## src/rtl/execute_stage_if.sv

```systemverilog
// Decode-to-execute inputs and execute-to-memory outputs of the MIPS execute stage.
// The execute stage uses the slave view; the decode/hazard side uses the master view.
interface execute_stage_if;
   logic        RegWriteE;
   logic        MemtoRegE;
   logic        MemWriteE;
   logic        ALUSrcE;
   logic        RegDstE;
   logic [2:0]  ALUControlE;
   logic [31:0] data1E;
   logic [31:0] data2E;
   logic [4:0]  RtE;
   logic [4:0]  RdE;
   logic [31:0] SignImmE;
   logic [1:0]  ForwardAE;
   logic [1:0]  ForwardBE;
   logic [31:0] ResultW;
   logic        RegWriteM;
   logic        MemtoRegM;
   logic        MemWriteM;
   logic [31:0] ALUOutM;
   logic [31:0] WriteDataM;
   logic [4:0]  WriteRegM;
   logic [4:0]  WriteRegE;
   logic        BusyE;

   modport slave (
      input  RegWriteE, MemtoRegE, MemWriteE, ALUSrcE, RegDstE, ALUControlE,
      input  data1E, data2E, RtE, RdE, SignImmE, ForwardAE, ForwardBE, ResultW,
      output RegWriteM, MemtoRegM, MemWriteM, ALUOutM, WriteDataM, WriteRegM,
      output WriteRegE, BusyE
   );

   modport master (
      output RegWriteE, MemtoRegE, MemWriteE, ALUSrcE, RegDstE, ALUControlE,
      output data1E, data2E, RtE, RdE, SignImmE, ForwardAE, ForwardBE, ResultW,
      input  RegWriteM, MemtoRegM, MemWriteM, ALUOutM, WriteDataM, WriteRegM,
      input  WriteRegE, BusyE
   );
endinterface

```

## src/rtl/execute_stage.sv

```systemverilog
// MIPS execute stage: forwarding muxes, ALU, 32-iteration shift-add multiplier
// and the execute-to-memory pipeline register.
module execute_stage (
   input  logic            clk,
   input  logic            reset,
   execute_stage_if.slave  ex
);
   typedef enum logic [1:0] {S_IDLE = 2'd0, S_RUN = 2'd1, S_DONE = 2'd2} state_t;

   state_t      r_state, w_state_nxt;
   logic [31:0] w_src_a, w_write_data, w_src_b, w_alu_res;
   logic [4:0]  w_write_reg;
   logic        w_mul_op, w_mul_start;
   logic [31:0] r_mul_a, r_mul_b, r_acc;
   logic [4:0]  r_count;
   logic        r_hold_regwrite, r_hold_memtoreg, r_hold_memwrite;
   logic [4:0]  r_hold_wreg;
   logic [31:0] r_hold_wdata;

   function automatic logic [31:0] fwd_sel(input logic [1:0] sel, input logic [31:0] reg_val,
                                           input logic [31:0] wb_val, input logic [31:0] mem_val);
      case (sel)
         2'b01:   fwd_sel = wb_val;
         2'b10:   fwd_sel = mem_val;
         default: fwd_sel = reg_val;
      endcase
   endfunction

   // MUL (011) never goes through here; its result comes from the accumulator.
   function automatic logic [31:0] alu_op(input logic [2:0] ctl, input logic [31:0] a,
                                          input logic [31:0] b);
      logic signed [31:0] sa, sb;
      sa = a;
      sb = b;
      case (ctl)
         3'b000:  alu_op = a & b;
         3'b001:  alu_op = a | b;
         3'b010:  alu_op = a + b;
         3'b110:  alu_op = a - b;
         3'b111:  alu_op = {31'd0, (sa < sb)};
         default: alu_op = 32'd0;
      endcase
   endfunction

   always_comb begin
      w_src_a      = fwd_sel(ex.ForwardAE, ex.data1E, ex.ResultW, ex.ALUOutM);
      w_write_data = fwd_sel(ex.ForwardBE, ex.data2E, ex.ResultW, ex.ALUOutM);
      w_src_b      = ex.ALUSrcE ? ex.SignImmE : w_write_data;
      w_write_reg  = ex.RegDstE ? ex.RdE : ex.RtE;
      w_alu_res    = alu_op(ex.ALUControlE, w_src_a, w_src_b);
      w_mul_op     = (ex.ALUControlE == 3'b011);
      w_mul_start  = (r_state == S_IDLE) && w_mul_op;
   end

   assign ex.WriteRegE = w_write_reg;
   assign ex.BusyE     = w_mul_start || (r_state == S_RUN);

   always_comb begin
      w_state_nxt = r_state;
      case (r_state)
         S_IDLE:  if (w_mul_op) w_state_nxt = S_RUN;
         S_RUN:   if (r_count == 5'd31) w_state_nxt = S_DONE;
         S_DONE:  w_state_nxt = S_IDLE;
         default: w_state_nxt = S_IDLE;
      endcase
   end

   always_ff @(posedge clk or posedge reset) begin
      if (reset) r_state <= S_IDLE;
      else       r_state <= w_state_nxt;
   end

   // Multiplier datapath and the instruction context held while it iterates
   always_ff @(posedge clk or posedge reset) begin
      if (reset) begin
         r_mul_a         <= 32'd0;
         r_mul_b         <= 32'd0;
         r_acc           <= 32'd0;
         r_count         <= 5'd0;
         r_hold_regwrite <= 1'b0;
         r_hold_memtoreg <= 1'b0;
         r_hold_memwrite <= 1'b0;
         r_hold_wreg     <= 5'd0;
         r_hold_wdata    <= 32'd0;
      end else if (w_mul_start) begin
         r_mul_a         <= w_src_a;
         r_mul_b         <= w_src_b;
         r_acc           <= 32'd0;
         r_count         <= 5'd0;
         r_hold_regwrite <= ex.RegWriteE;
         r_hold_memtoreg <= ex.MemtoRegE;
         r_hold_memwrite <= ex.MemWriteE;
         r_hold_wreg     <= w_write_reg;
         r_hold_wdata    <= w_write_data;
      end else if (r_state == S_RUN) begin
         if (r_mul_b[0]) r_acc <= r_acc + r_mul_a;
         r_mul_a <= r_mul_a << 1;
         r_mul_b <= r_mul_b >> 1;
         r_count <= r_count + 5'd1;
      end
   end

   // Execute-to-memory register: live result, bubble while multiplying, product on DONE
   always_ff @(posedge clk or posedge reset) begin
      if (reset) begin
         ex.RegWriteM  <= 1'b0;
         ex.MemtoRegM  <= 1'b0;
         ex.MemWriteM  <= 1'b0;
         ex.ALUOutM    <= 32'd0;
         ex.WriteDataM <= 32'd0;
         ex.WriteRegM  <= 5'd0;
      end else if (r_state == S_DONE) begin
         ex.RegWriteM  <= r_hold_regwrite;
         ex.MemtoRegM  <= r_hold_memtoreg;
         ex.MemWriteM  <= r_hold_memwrite;
         ex.ALUOutM    <= r_acc;
         ex.WriteDataM <= r_hold_wdata;
         ex.WriteRegM  <= r_hold_wreg;
      end else if (r_state == S_IDLE && !w_mul_op) begin
         ex.RegWriteM  <= ex.RegWriteE;
         ex.MemtoRegM  <= ex.MemtoRegE;
         ex.MemWriteM  <= ex.MemWriteE;
         ex.ALUOutM    <= w_alu_res;
         ex.WriteDataM <= w_write_data;
         ex.WriteRegM  <= w_write_reg;
      end else begin
         ex.RegWriteM  <= 1'b0;
         ex.MemtoRegM  <= 1'b0;
         ex.MemWriteM  <= 1'b0;
         ex.ALUOutM    <= 32'd0;
         ex.WriteDataM <= 32'd0;
         ex.WriteRegM  <= 5'd0;
      end
   end
endmodule
```

## src/flat_wrapper.sv

```systemverilog
// flat-port wrapper written by rule: the top's interface ports become plain ports
module execute_stage_flat 
  (clk, reset, ex_RegWriteE, ex_MemtoRegE, ex_MemWriteE, ex_ALUSrcE, ex_RegDstE, ex_ALUControlE, ex_data1E, ex_data2E, ex_RtE, ex_RdE, ex_SignImmE, ex_ForwardAE, ex_ForwardBE, ex_ResultW, ex_RegWriteM, ex_MemtoRegM, ex_MemWriteM, ex_ALUOutM, ex_WriteDataM, ex_WriteRegM, ex_WriteRegE, ex_BusyE);
  execute_stage_if ex_i ();
  input  logic clk;
  input  logic reset;
  input wire logic [$bits(ex_i.RegWriteE)-1:0] ex_RegWriteE;
  input wire logic [$bits(ex_i.MemtoRegE)-1:0] ex_MemtoRegE;
  input wire logic [$bits(ex_i.MemWriteE)-1:0] ex_MemWriteE;
  input wire logic [$bits(ex_i.ALUSrcE)-1:0] ex_ALUSrcE;
  input wire logic [$bits(ex_i.RegDstE)-1:0] ex_RegDstE;
  input wire logic [$bits(ex_i.ALUControlE)-1:0] ex_ALUControlE;
  input wire logic [$bits(ex_i.data1E)-1:0] ex_data1E;
  input wire logic [$bits(ex_i.data2E)-1:0] ex_data2E;
  input wire logic [$bits(ex_i.RtE)-1:0] ex_RtE;
  input wire logic [$bits(ex_i.RdE)-1:0] ex_RdE;
  input wire logic [$bits(ex_i.SignImmE)-1:0] ex_SignImmE;
  input wire logic [$bits(ex_i.ForwardAE)-1:0] ex_ForwardAE;
  input wire logic [$bits(ex_i.ForwardBE)-1:0] ex_ForwardBE;
  input wire logic [$bits(ex_i.ResultW)-1:0] ex_ResultW;
  output wire logic [$bits(ex_i.RegWriteM)-1:0] ex_RegWriteM;
  output wire logic [$bits(ex_i.MemtoRegM)-1:0] ex_MemtoRegM;
  output wire logic [$bits(ex_i.MemWriteM)-1:0] ex_MemWriteM;
  output wire logic [$bits(ex_i.ALUOutM)-1:0] ex_ALUOutM;
  output wire logic [$bits(ex_i.WriteDataM)-1:0] ex_WriteDataM;
  output wire logic [$bits(ex_i.WriteRegM)-1:0] ex_WriteRegM;
  output wire logic [$bits(ex_i.WriteRegE)-1:0] ex_WriteRegE;
  output wire logic [$bits(ex_i.BusyE)-1:0] ex_BusyE;
  assign ex_i.RegWriteE = ex_RegWriteE;
  assign ex_i.MemtoRegE = ex_MemtoRegE;
  assign ex_i.MemWriteE = ex_MemWriteE;
  assign ex_i.ALUSrcE = ex_ALUSrcE;
  assign ex_i.RegDstE = ex_RegDstE;
  assign ex_i.ALUControlE = ex_ALUControlE;
  assign ex_i.data1E = ex_data1E;
  assign ex_i.data2E = ex_data2E;
  assign ex_i.RtE = ex_RtE;
  assign ex_i.RdE = ex_RdE;
  assign ex_i.SignImmE = ex_SignImmE;
  assign ex_i.ForwardAE = ex_ForwardAE;
  assign ex_i.ForwardBE = ex_ForwardBE;
  assign ex_i.ResultW = ex_ResultW;
  assign ex_RegWriteM = ex_i.RegWriteM;
  assign ex_MemtoRegM = ex_i.MemtoRegM;
  assign ex_MemWriteM = ex_i.MemWriteM;
  assign ex_ALUOutM = ex_i.ALUOutM;
  assign ex_WriteDataM = ex_i.WriteDataM;
  assign ex_WriteRegM = ex_i.WriteRegM;
  assign ex_WriteRegE = ex_i.WriteRegE;
  assign ex_BusyE = ex_i.BusyE;
  execute_stage u_core (.clk(clk), .reset(reset), .ex(ex_i));
endmodule
```

## config.mk

```make
export PLATFORM = ihp-sg13g2
export DESIGN_NAME = execute_stage_flat
export DESIGN_NICKNAME = d
export VERILOG_FILES = /design/src/rtl/execute_stage_if.sv /design/src/rtl/execute_stage.sv /design/src/flat_wrapper.sv
export SDC_FILE = /design/constraint.sdc
export NUM_CORES = 1
export LEC_CHECK = 0
export ABC_AREA = 1
export BUFFER_PORTS_ARGS = -buffer_cell sg13g2_buf_1
export CAP_MARGIN = 0
export CORE_UTILIZATION = 50
export CTS_CLUSTER_DIAMETER = 50
export CTS_CLUSTER_SIZE = 7
export DETAILED_ROUTE_END_ITERATION = 7
export PLACE_DENSITY = 0.83
export SLEW_MARGIN = 40
export SYNTH_ARGS = -nofsm -noshare
export SYNTH_HDL_FRONTEND = slang
export SYNTH_SLANG_ARGS = --single-unit
```

## constraint.sdc

```tcl
create_clock -name clk -period 5.79 [get_ports clk]
set_input_delay 1.4475 -clock clk [delete_from_list [all_inputs] [get_ports clk]]
set_output_delay 1.4475 -clock clk [all_outputs]
set_load 0.005 [all_outputs]
```

==> results of run 1 <==
[metal layers]
layer | wire (microns) | vias to the layer above | part of all wire | track usage
Metal1 | - | 7430 | - | -
Metal2 | 31800 | 6999 | 0.47 | 0.286
Metal3 | 31000 | 708 | 0.46 | 0.201
Metal4 | 4780 | 8 | 0.071 | 0.00800
Metal5 | 26 | - | 0.00038 | 0
[logic make-up (layout without fill, tap and decap cells)]
group                  after synthesis  in the layout  synth area share
XOR/XNOR                             9              9           0.00488
multiplexers                         5              5           0.00339
buffers and inverters              366            697             0.123
flip-flops                         215            215             0.393
AO/OA/AOI/OAI                      492            492             0.185
AND/OR/NAND/NOR                    920            920             0.290
[flip-flops by register name (all words and copies together), names as in the netlist, 2 cells and up]
name / count
u_core.r_state: 2
u_core.r_mul_a: 32
u_core.r_acc: 32
u_core.ex.WriteDataM: 32
u_core.r_count: 5
u_core.ex.WriteRegM: 5
u_core.r_mul_b: 32
u_core.r_hold_wdata: 32
u_core.r_hold_wreg: 5
u_core.ex.ALUOutM: 32
[layout by cell type, fill, tap and decap left out]
cell type,count
a221oi_1,56
inv_1,214
buf_1,396
dfrbpq_1,215
nor2b_2,1
and3_1,2
and2_1,7
nand2b_1,28
buf_8,11
inv_4,16
nor3_1,6
mux2_1,5
nor2_1,152
nor2b_1,69
nand3b_1,21
a22oi_1,48
a21oi_2,12
buf_16,41
o21ai_1,253
a21o_1,9
xnor2_1,6
nand2_2,99
inv_2,13
a21oi_1,114
buf_2,4
nor2_2,19
nand4_1,6
nand3_1,153
nand2b_2,6
xor2_1,3
buf_4,2
nand2_1,351
[tightest hold or removal path, stage by stage, from the launching register on]
cell and delay (ps):
dfrbpq_1 180, a21oi_1 40, nor3_1 30
[worst paths after layout]
kind,from,slack (ps),to
max,ex_ForwardBE[0],390,u_core.ex.ALUOutM[0]$_DFF_PP0_
min,u_core.r_count[3]$_DFFE_PP0P_,280,u_core.r_count[3]$_DFFE_PP0P_
max reg2reg,u_core.ex.ALUOutM[1]$_DFF_PP0_,1620,u_core.ex.ALUOutM[30]$_DFF_PP0_
min reg2reg,u_core.r_count[3]$_DFFE_PP0P_,280,u_core.r_count[3]$_DFFE_PP0P_
max in group asynchronous,reset,3240,u_core.r_hold_wdata[4]$_DFFE_PP0P_
min in group asynchronous,reset,1550,u_core.r_mul_a[23]$_DFFE_PP0P_
[power by group]
| part | internal, uW | switching (uW) | total (uW) |
|---|---|---|---|
| logic | 654 | 1190 | 1850 |
| registers | 2780 | 221 | 3000 |
| clock network | 1180 | 551 | 1730 |
[area by class of cell]
cell class | count | area [sq um] | share of cell area
Timing Repair Buffer | 402 | 2940 | 0.0981
Inverter | 228 | 1310 | 0.0436
Multi-Input combinational cell | 1426 | 13000 | 0.432
Clock inverter | 15 | 127 | 0.00424
Clock buffer | 52 | 2120 | 0.0707
Sequential cell | 215 | 10500 | 0.351
[through the flow]
step / power, uW / setup WS [ps] / instances
after floorplan: 4350 / 494 / 2007
final: 6580 / 391 / 2338
after global placement: 4690 / 256 / 2263
after detailed placement: 4790 / 10.2 / 2263
after CTS: 6530 / 296 / 2330
after global routing: 6870 / 1.53 / 2338
[timing repair]
action / in CTS / in global routing
gates resized for setup: 0 / 4
setup buffers: 0 / 8
setup endpoints to repair: 0 / 7
==> metrics.md, run 1 <==
| Metric | Value |
|---|---|
| Synth warn | 1 |
| Cell at the root of the clock tree | buf_8 |
| Cell with the largest stage delay on the worst path | buf_1 |
| Die X | 266 microns |
| Status | finished, final reports clean |
| Number of levels the H-tree was split into | 3 |
| CTS Hold Bufs | 0 |
| Number of antenna violations at the first check in global routing | 0 |
| Cell mode on critical path | nand2_2 |
| Number of cells produced by synthesis | 2007 |
| Fmax | 0.185 GHz |
| Post-DRT Antenna Nets | 0 |
| GRT overflow | 0 |
| Initial core utilization | 0.512 |
| Max clock buf depth | 3 |
| Final hold vios | 0 |
| Relative slew slack | 0.816 |
| Largest net degree at the start of global routing | 9 |
| Post-detailed-route via-to-cell ratio | 6.48 |
| CP max stage delay | 180 ps |
| N_taps | 0 |
| Minimum clock period after layout | 5400 ps |
| Synth top cells by count | nand2_1, o21ai_1, dfrbpq_1 |
| Category of the critical setup timing path | input port to flop |
| Combined area of all synthesized cells | 26800 sq um |
| Number of remaining DRC errors | 0 |
| Number of endpoints failing setup at the final stage | 0 |
| Number of iterations in the first detailed-routing pass | 4 |
| # clock sinks | 215 |
| Total Wirelength | 67700 microns |
| Hold depth | 2 |
| VDD IR-drop max | 11800 uV |
| HPWL after DPL | 54400 microns |
| Prevailing post-synth register cell | dfrbpq_1 |
| Number of logic stages on the critical path including buffering | 65 |
| RSZ-0062 raised after global routing | no |
| Final net count | 2472 |
| Count of buffers from port buffering | 229 |
| Arrival @ worst endpoint | 5590 ps |
| Total vias in the final route | 15100 |
| Area Growth Syn to Fin | 11.9% |
| Final Wtd Congestion | 0.547 |
| Total core area | 52400 sq um |
| Reg2reg path depth | 50 |
| Proportion of synthesized chip area in sequential cells | 0.393 |
| Cell area power density | 219 nW/um^2 |
| Wire length of the first global-routing pass | 102000 microns |
| Worst Path Buf+Inv | 4 |
| Placement Rows | 60 |
| Post-route design area | 30000 sq um |
| Pins over their fanout limit | 0 |
| Kind of capture point of the worst setup path | flop |
| Worst hold path type | flop to flop |
| Mean cell area of the mapped netlist | 13.3 sq um |
| Total cell area at the placement stage | 27700 sq um |
| ANT cells | 0 |
| Max FO, Critical Path | 7 |
| Transition at the pin with the smallest max-transition slack | 462 ps |
| Max Transition Viols Final | 0 |
| Most frequent cell after synthesis | nand2_1 |
| Post-synth cell types | 33 |
| Minimum hold slack | 284 ps |
| Mean routed wirelength per cell | 29.0 microns |
| Flops & latches, synth | 215 |
| Number of ports placed on the die boundary | 230 |
| DRT iter0 DRCs | 1121 |
| Global-route total usage across every layer | 0.121 |
| Count of maximum capacitance violations | 0 |
| Area share of the leading cell type in the synthesized netlist | 0.393 |
| Largest area contributor in the synthesized netlist | dfrbpq_1 |
| Clock tree from TritonCTS | built |
| Top cells by area, synth | dfrbpq_1, nand2_1, o21ai_1, nand3_1, inv_1 |
| Worst endpoint required time | 5980 ps |
| Net count after synthesis | 2159 |
| Fill cell total of the finished layout | 2915 |
| Post-route core utilization | 0.572 |
| CTS Buf Count | 47 |
| Clock insertion delay at the later pin of the skew report | 310 ps |
| DIE HEIGHT | 266 microns |
| Worst-case clock skew | 8.35 ps |
| Leak pwr | 1.57 uW |
| Via count of the first global-routing pass | 14700 |
| CTS clock-pin slew for the worst setup and hold paths | 20 ps |
| Startpoint Class | input port |
| Final Cycle Share | 0.932 |
| Die outline area | 71000 sq um |
| Ratio of cells with drive above 1 in the final layout | 0.0958 |
| Setup total negative slack | 0 ps |
| Family with the most delay on the worst path | simple AND/OR/NAND/NOR gates |
(Power assumes the default switching activity.)
==> inputs of run 2 (changes only) <==
Settings changed: CORE_MARGIN set to 20.
==> metrics.md, run 2 (synthesis gave the netlist of run 1 again) <==
| Metric | Value |
|---|---|
| Status | finished, final reports clean |
| Post-route core utilization | 0.574 |
| Via count of the first global-routing pass | 14900 |
| Category of the critical setup timing path | input port to flop |
| Final Total Pwr | 6670 uW |
| Worst reg2reg startpoint | u_core.r_mul_a[1]$_DFFE_PP0P_ |
| Relative slew slack | 0.823 |
| Setup total negative slack | 0 ps |
| CTS Buf Count | 49 |
| DIE HEIGHT | 271 microns |
| Number of remaining DRC errors | 0 |
| Worst R2R Setup Slack | 1630 ps |
| Worst Path Buf+Inv | 3 |
| CP max stage delay | 270 ps |
| Metal4 layer usage reported by global route | 0.00934 |
| Initial core utilization | 0.512 |
| Clock insertion delay at the later pin of the skew report | 310 ps |
| Post-Place Cells | 2263 |
| Number of resized instances in the post-cts repair step | 0 |
| Cell with the largest stage delay on the worst path | xor2_1 |
| Max clock buf depth | 3 |
| Post-detailed-route via-to-cell ratio | 6.53 |
| Leak pwr | 1.58 uW |
| Kind of capture point of the worst setup path | flop |
| Number of levels the H-tree was split into | 3 |
| Total core area | 52400 sq um |
| Number of antenna violations at the first check in global routing | 0 |
| ANT cells | 0 |
| Worst endpoint required time | 5970 ps |
| Most used routing layer | Metal2 |
| Max FO, Critical Path | 8 |
| Placement Rows | 60 |
| Number of ports placed on the die boundary | 230 |
| Largest net degree at the start of global routing | 9 |
| Fill cell total of the finished layout | 2865 |
| VDD IR-drop max | 5720 uV |
| Part of the total power dissipated in sequential elements | 0.450 |
| HPWL after DPL | 55500 microns |
| Final hold vios | 0 |
| Total Wirelength | 68900 microns |
| Switching portion of total power | 0.297 |
| Clock tree from TritonCTS | built |
| N_taps | 0 |
| Final net count | 2470 |
| Minimum clock period after layout | 5410 ps |
| Crit Reg-Reg Endpoint | u_core.r_acc[31]$_DFFE_PP0P_ |
| Number of iterations in the first detailed-routing pass | 5 |
| Most common cell after layout, fill and taps aside | buf_1 |
| Worst-case clock skew | 11.9 ps |
| Clock network fraction of total power | 0.272 |
| Final Cycle Share | 0.934 |
| Count of buffers from port buffering | 229 |
| Worst-case hold path end point | u_core.ex.MemWriteM$_DFF_PP0_ |
| CTS clock-pin slew for the worst setup and hold paths | 20 ps |
| Cell area power density | 222 nW/um^2 |
| Startpoint Class | input port |
| Count of maximum capacitance violations | 0 |
| Wire length of the first global-routing pass | 104000 microns |
| Number of non-filler instances in the completed layout | 2337 |
| Mean routed wirelength per cell | 29.5 microns |
| Fraction of Metal3 tracks used by global routing | 0.198 |
| Metal2 demand-to-capacity share in global routing | 0.285 |
| Die X | 271 microns |
| Pins over their fanout limit | 0 |
| Arrival @ worst endpoint | 5590 ps |
| Hold depth | 2 |
| Design internal power | 4690 uW |
| Total vias in the final route | 15300 |
| Final Wtd Congestion | 0.534 |
| CTS Hold Bufs | 0 |
| RSZ-0062 raised after global routing | no |
| Cell at the root of the clock tree | buf_8 |
| Ratio of cells with drive above 1 in the final layout | 0.0958 |
| Area Growth Syn to Fin | 12.2% |
| Fmax | 0.185 GHz |
| Worst hold path type | flop to flop |
| Number of logic stages on the critical path including buffering | 62 |
| Cell mode on critical path | nand2_2 |
| Most frequent cells in the layout | buf_1, nand2_1, o21ai_1, dfrbpq_1, inv_1 |
| GRT overflow | 0 |
| Transition at the pin with the smallest max-transition slack | 443 ps |
| Launch point of the worst hold path | u_core.r_hold_memwrite$_DFFE_PP0P_ |
| Post-DRT Antenna Nets | 0 |
| Die outline area | 73700 sq um |
| Number of endpoints failing setup at the final stage | 0 |
| Power dissipated by switching net loads | 1980 uW |
| # clock sinks | 215 |
| Max Transition Viols Final | 0 |
| Global-route total usage across every layer | 0.121 |
| DRT iter0 DRCs | 1066 |
| Family with the most delay on the worst path | simple AND/OR/NAND/NOR gates |
| Reg2reg path depth | 38 |
| Comb pwr share | 0.278 |
==> run 2: cell types whose count changed in the layout (fill, tap and decap cells not counted), moves of 2 or more <==
cell and delta:
buf_4 -2, buf_16 +4, buf_2 -3, inv_4 -2, buf_8 -2, inv_2 +5
inv_1 -2
==> run 2: worst min-delay path, delay by kind of cell, from the launching register on <==
family | cells | cell delay [ps]
AO/OA/AOI/OAI | 1 | 40
AND/OR/NAND/NOR | 1 | 40
flip-flops | 1 | 170
==> run 2: worst max-delay path by stage <==
stage | from | end | slack [ps]
after floorplan | reset | u_core.ex.ALUOutM[0]$_DFF_PP0_ | 490
after global placement | ex_ForwardBE[1] | u_core.ex.ALUOutM[31]$_DFF_PP0_ | 340
after detailed placement | ex_ForwardBE[1] | u_core.ex.ALUOutM[31]$_DFF_PP0_ | 140
after CTS | ex_ForwardBE[1] | u_core.ex.ALUOutM[0]$_DFF_PP0_ | 430
after global routing | ex_ForwardAE[1] | u_core.ex.ALUOutM[0]$_DFF_PP0_ | 20
final | ex_ForwardAE[1] | u_core.ex.ALUOutM[0]$_DFF_PP0_ | 380
==> run 2: metrics by stage <==
stage / hold WS [ps] / area, sq um / worst slack [ps]
3_3_place_gp: 273 / 27700 / 335
6_report: 284 / 30100 / 380
3_5_place_dp: 281 / 27700 / 138
2_1_floorplan: 265 / 26800 / 494
5_1_grt: 301 / 30100 / 15.1
4_1_cts: 282 / 30000 / 430
==> run 2: layout make-up <==
type	instances	area, sq um	share of cell area
flip-flops and latches	215	10500	0.350
clock buffers	54	2250	0.0750
clock inverters	16	131	0.00434
repair buffers	398	2890	0.0961
multi-input cells	1426	13000	0.431
inverters	228	1310	0.0434
==> run 2: what timing repair did <==
item                                    CTS  global route
endpoints found under the setup margin    0             4
setup buffers                             0             4
endpoints found under the hold margin     0             0
==> run 2: power groups by stage <==
stage / Clock (uW) / Sequential, uW / Combinational [uW]
after floorplan: 0 / 2960 / 1390
after global placement: 0 / 2990 / 1710
after detailed placement: 0 / 3010 / 1790
after CTS: 1810 / 2990 / 1820
after global routing: 1870 / 3030 / 2060
final: 1810 / 3000 / 1850
==> run 2: per-layer routing <==
metal / routed length (microns) / vias to the layer above
Metal1: - / 7426
Metal4: 5120 / 14
Metal3: 31600 / 728
Metal2: 31800 / 7096
Metal5: 396 / -
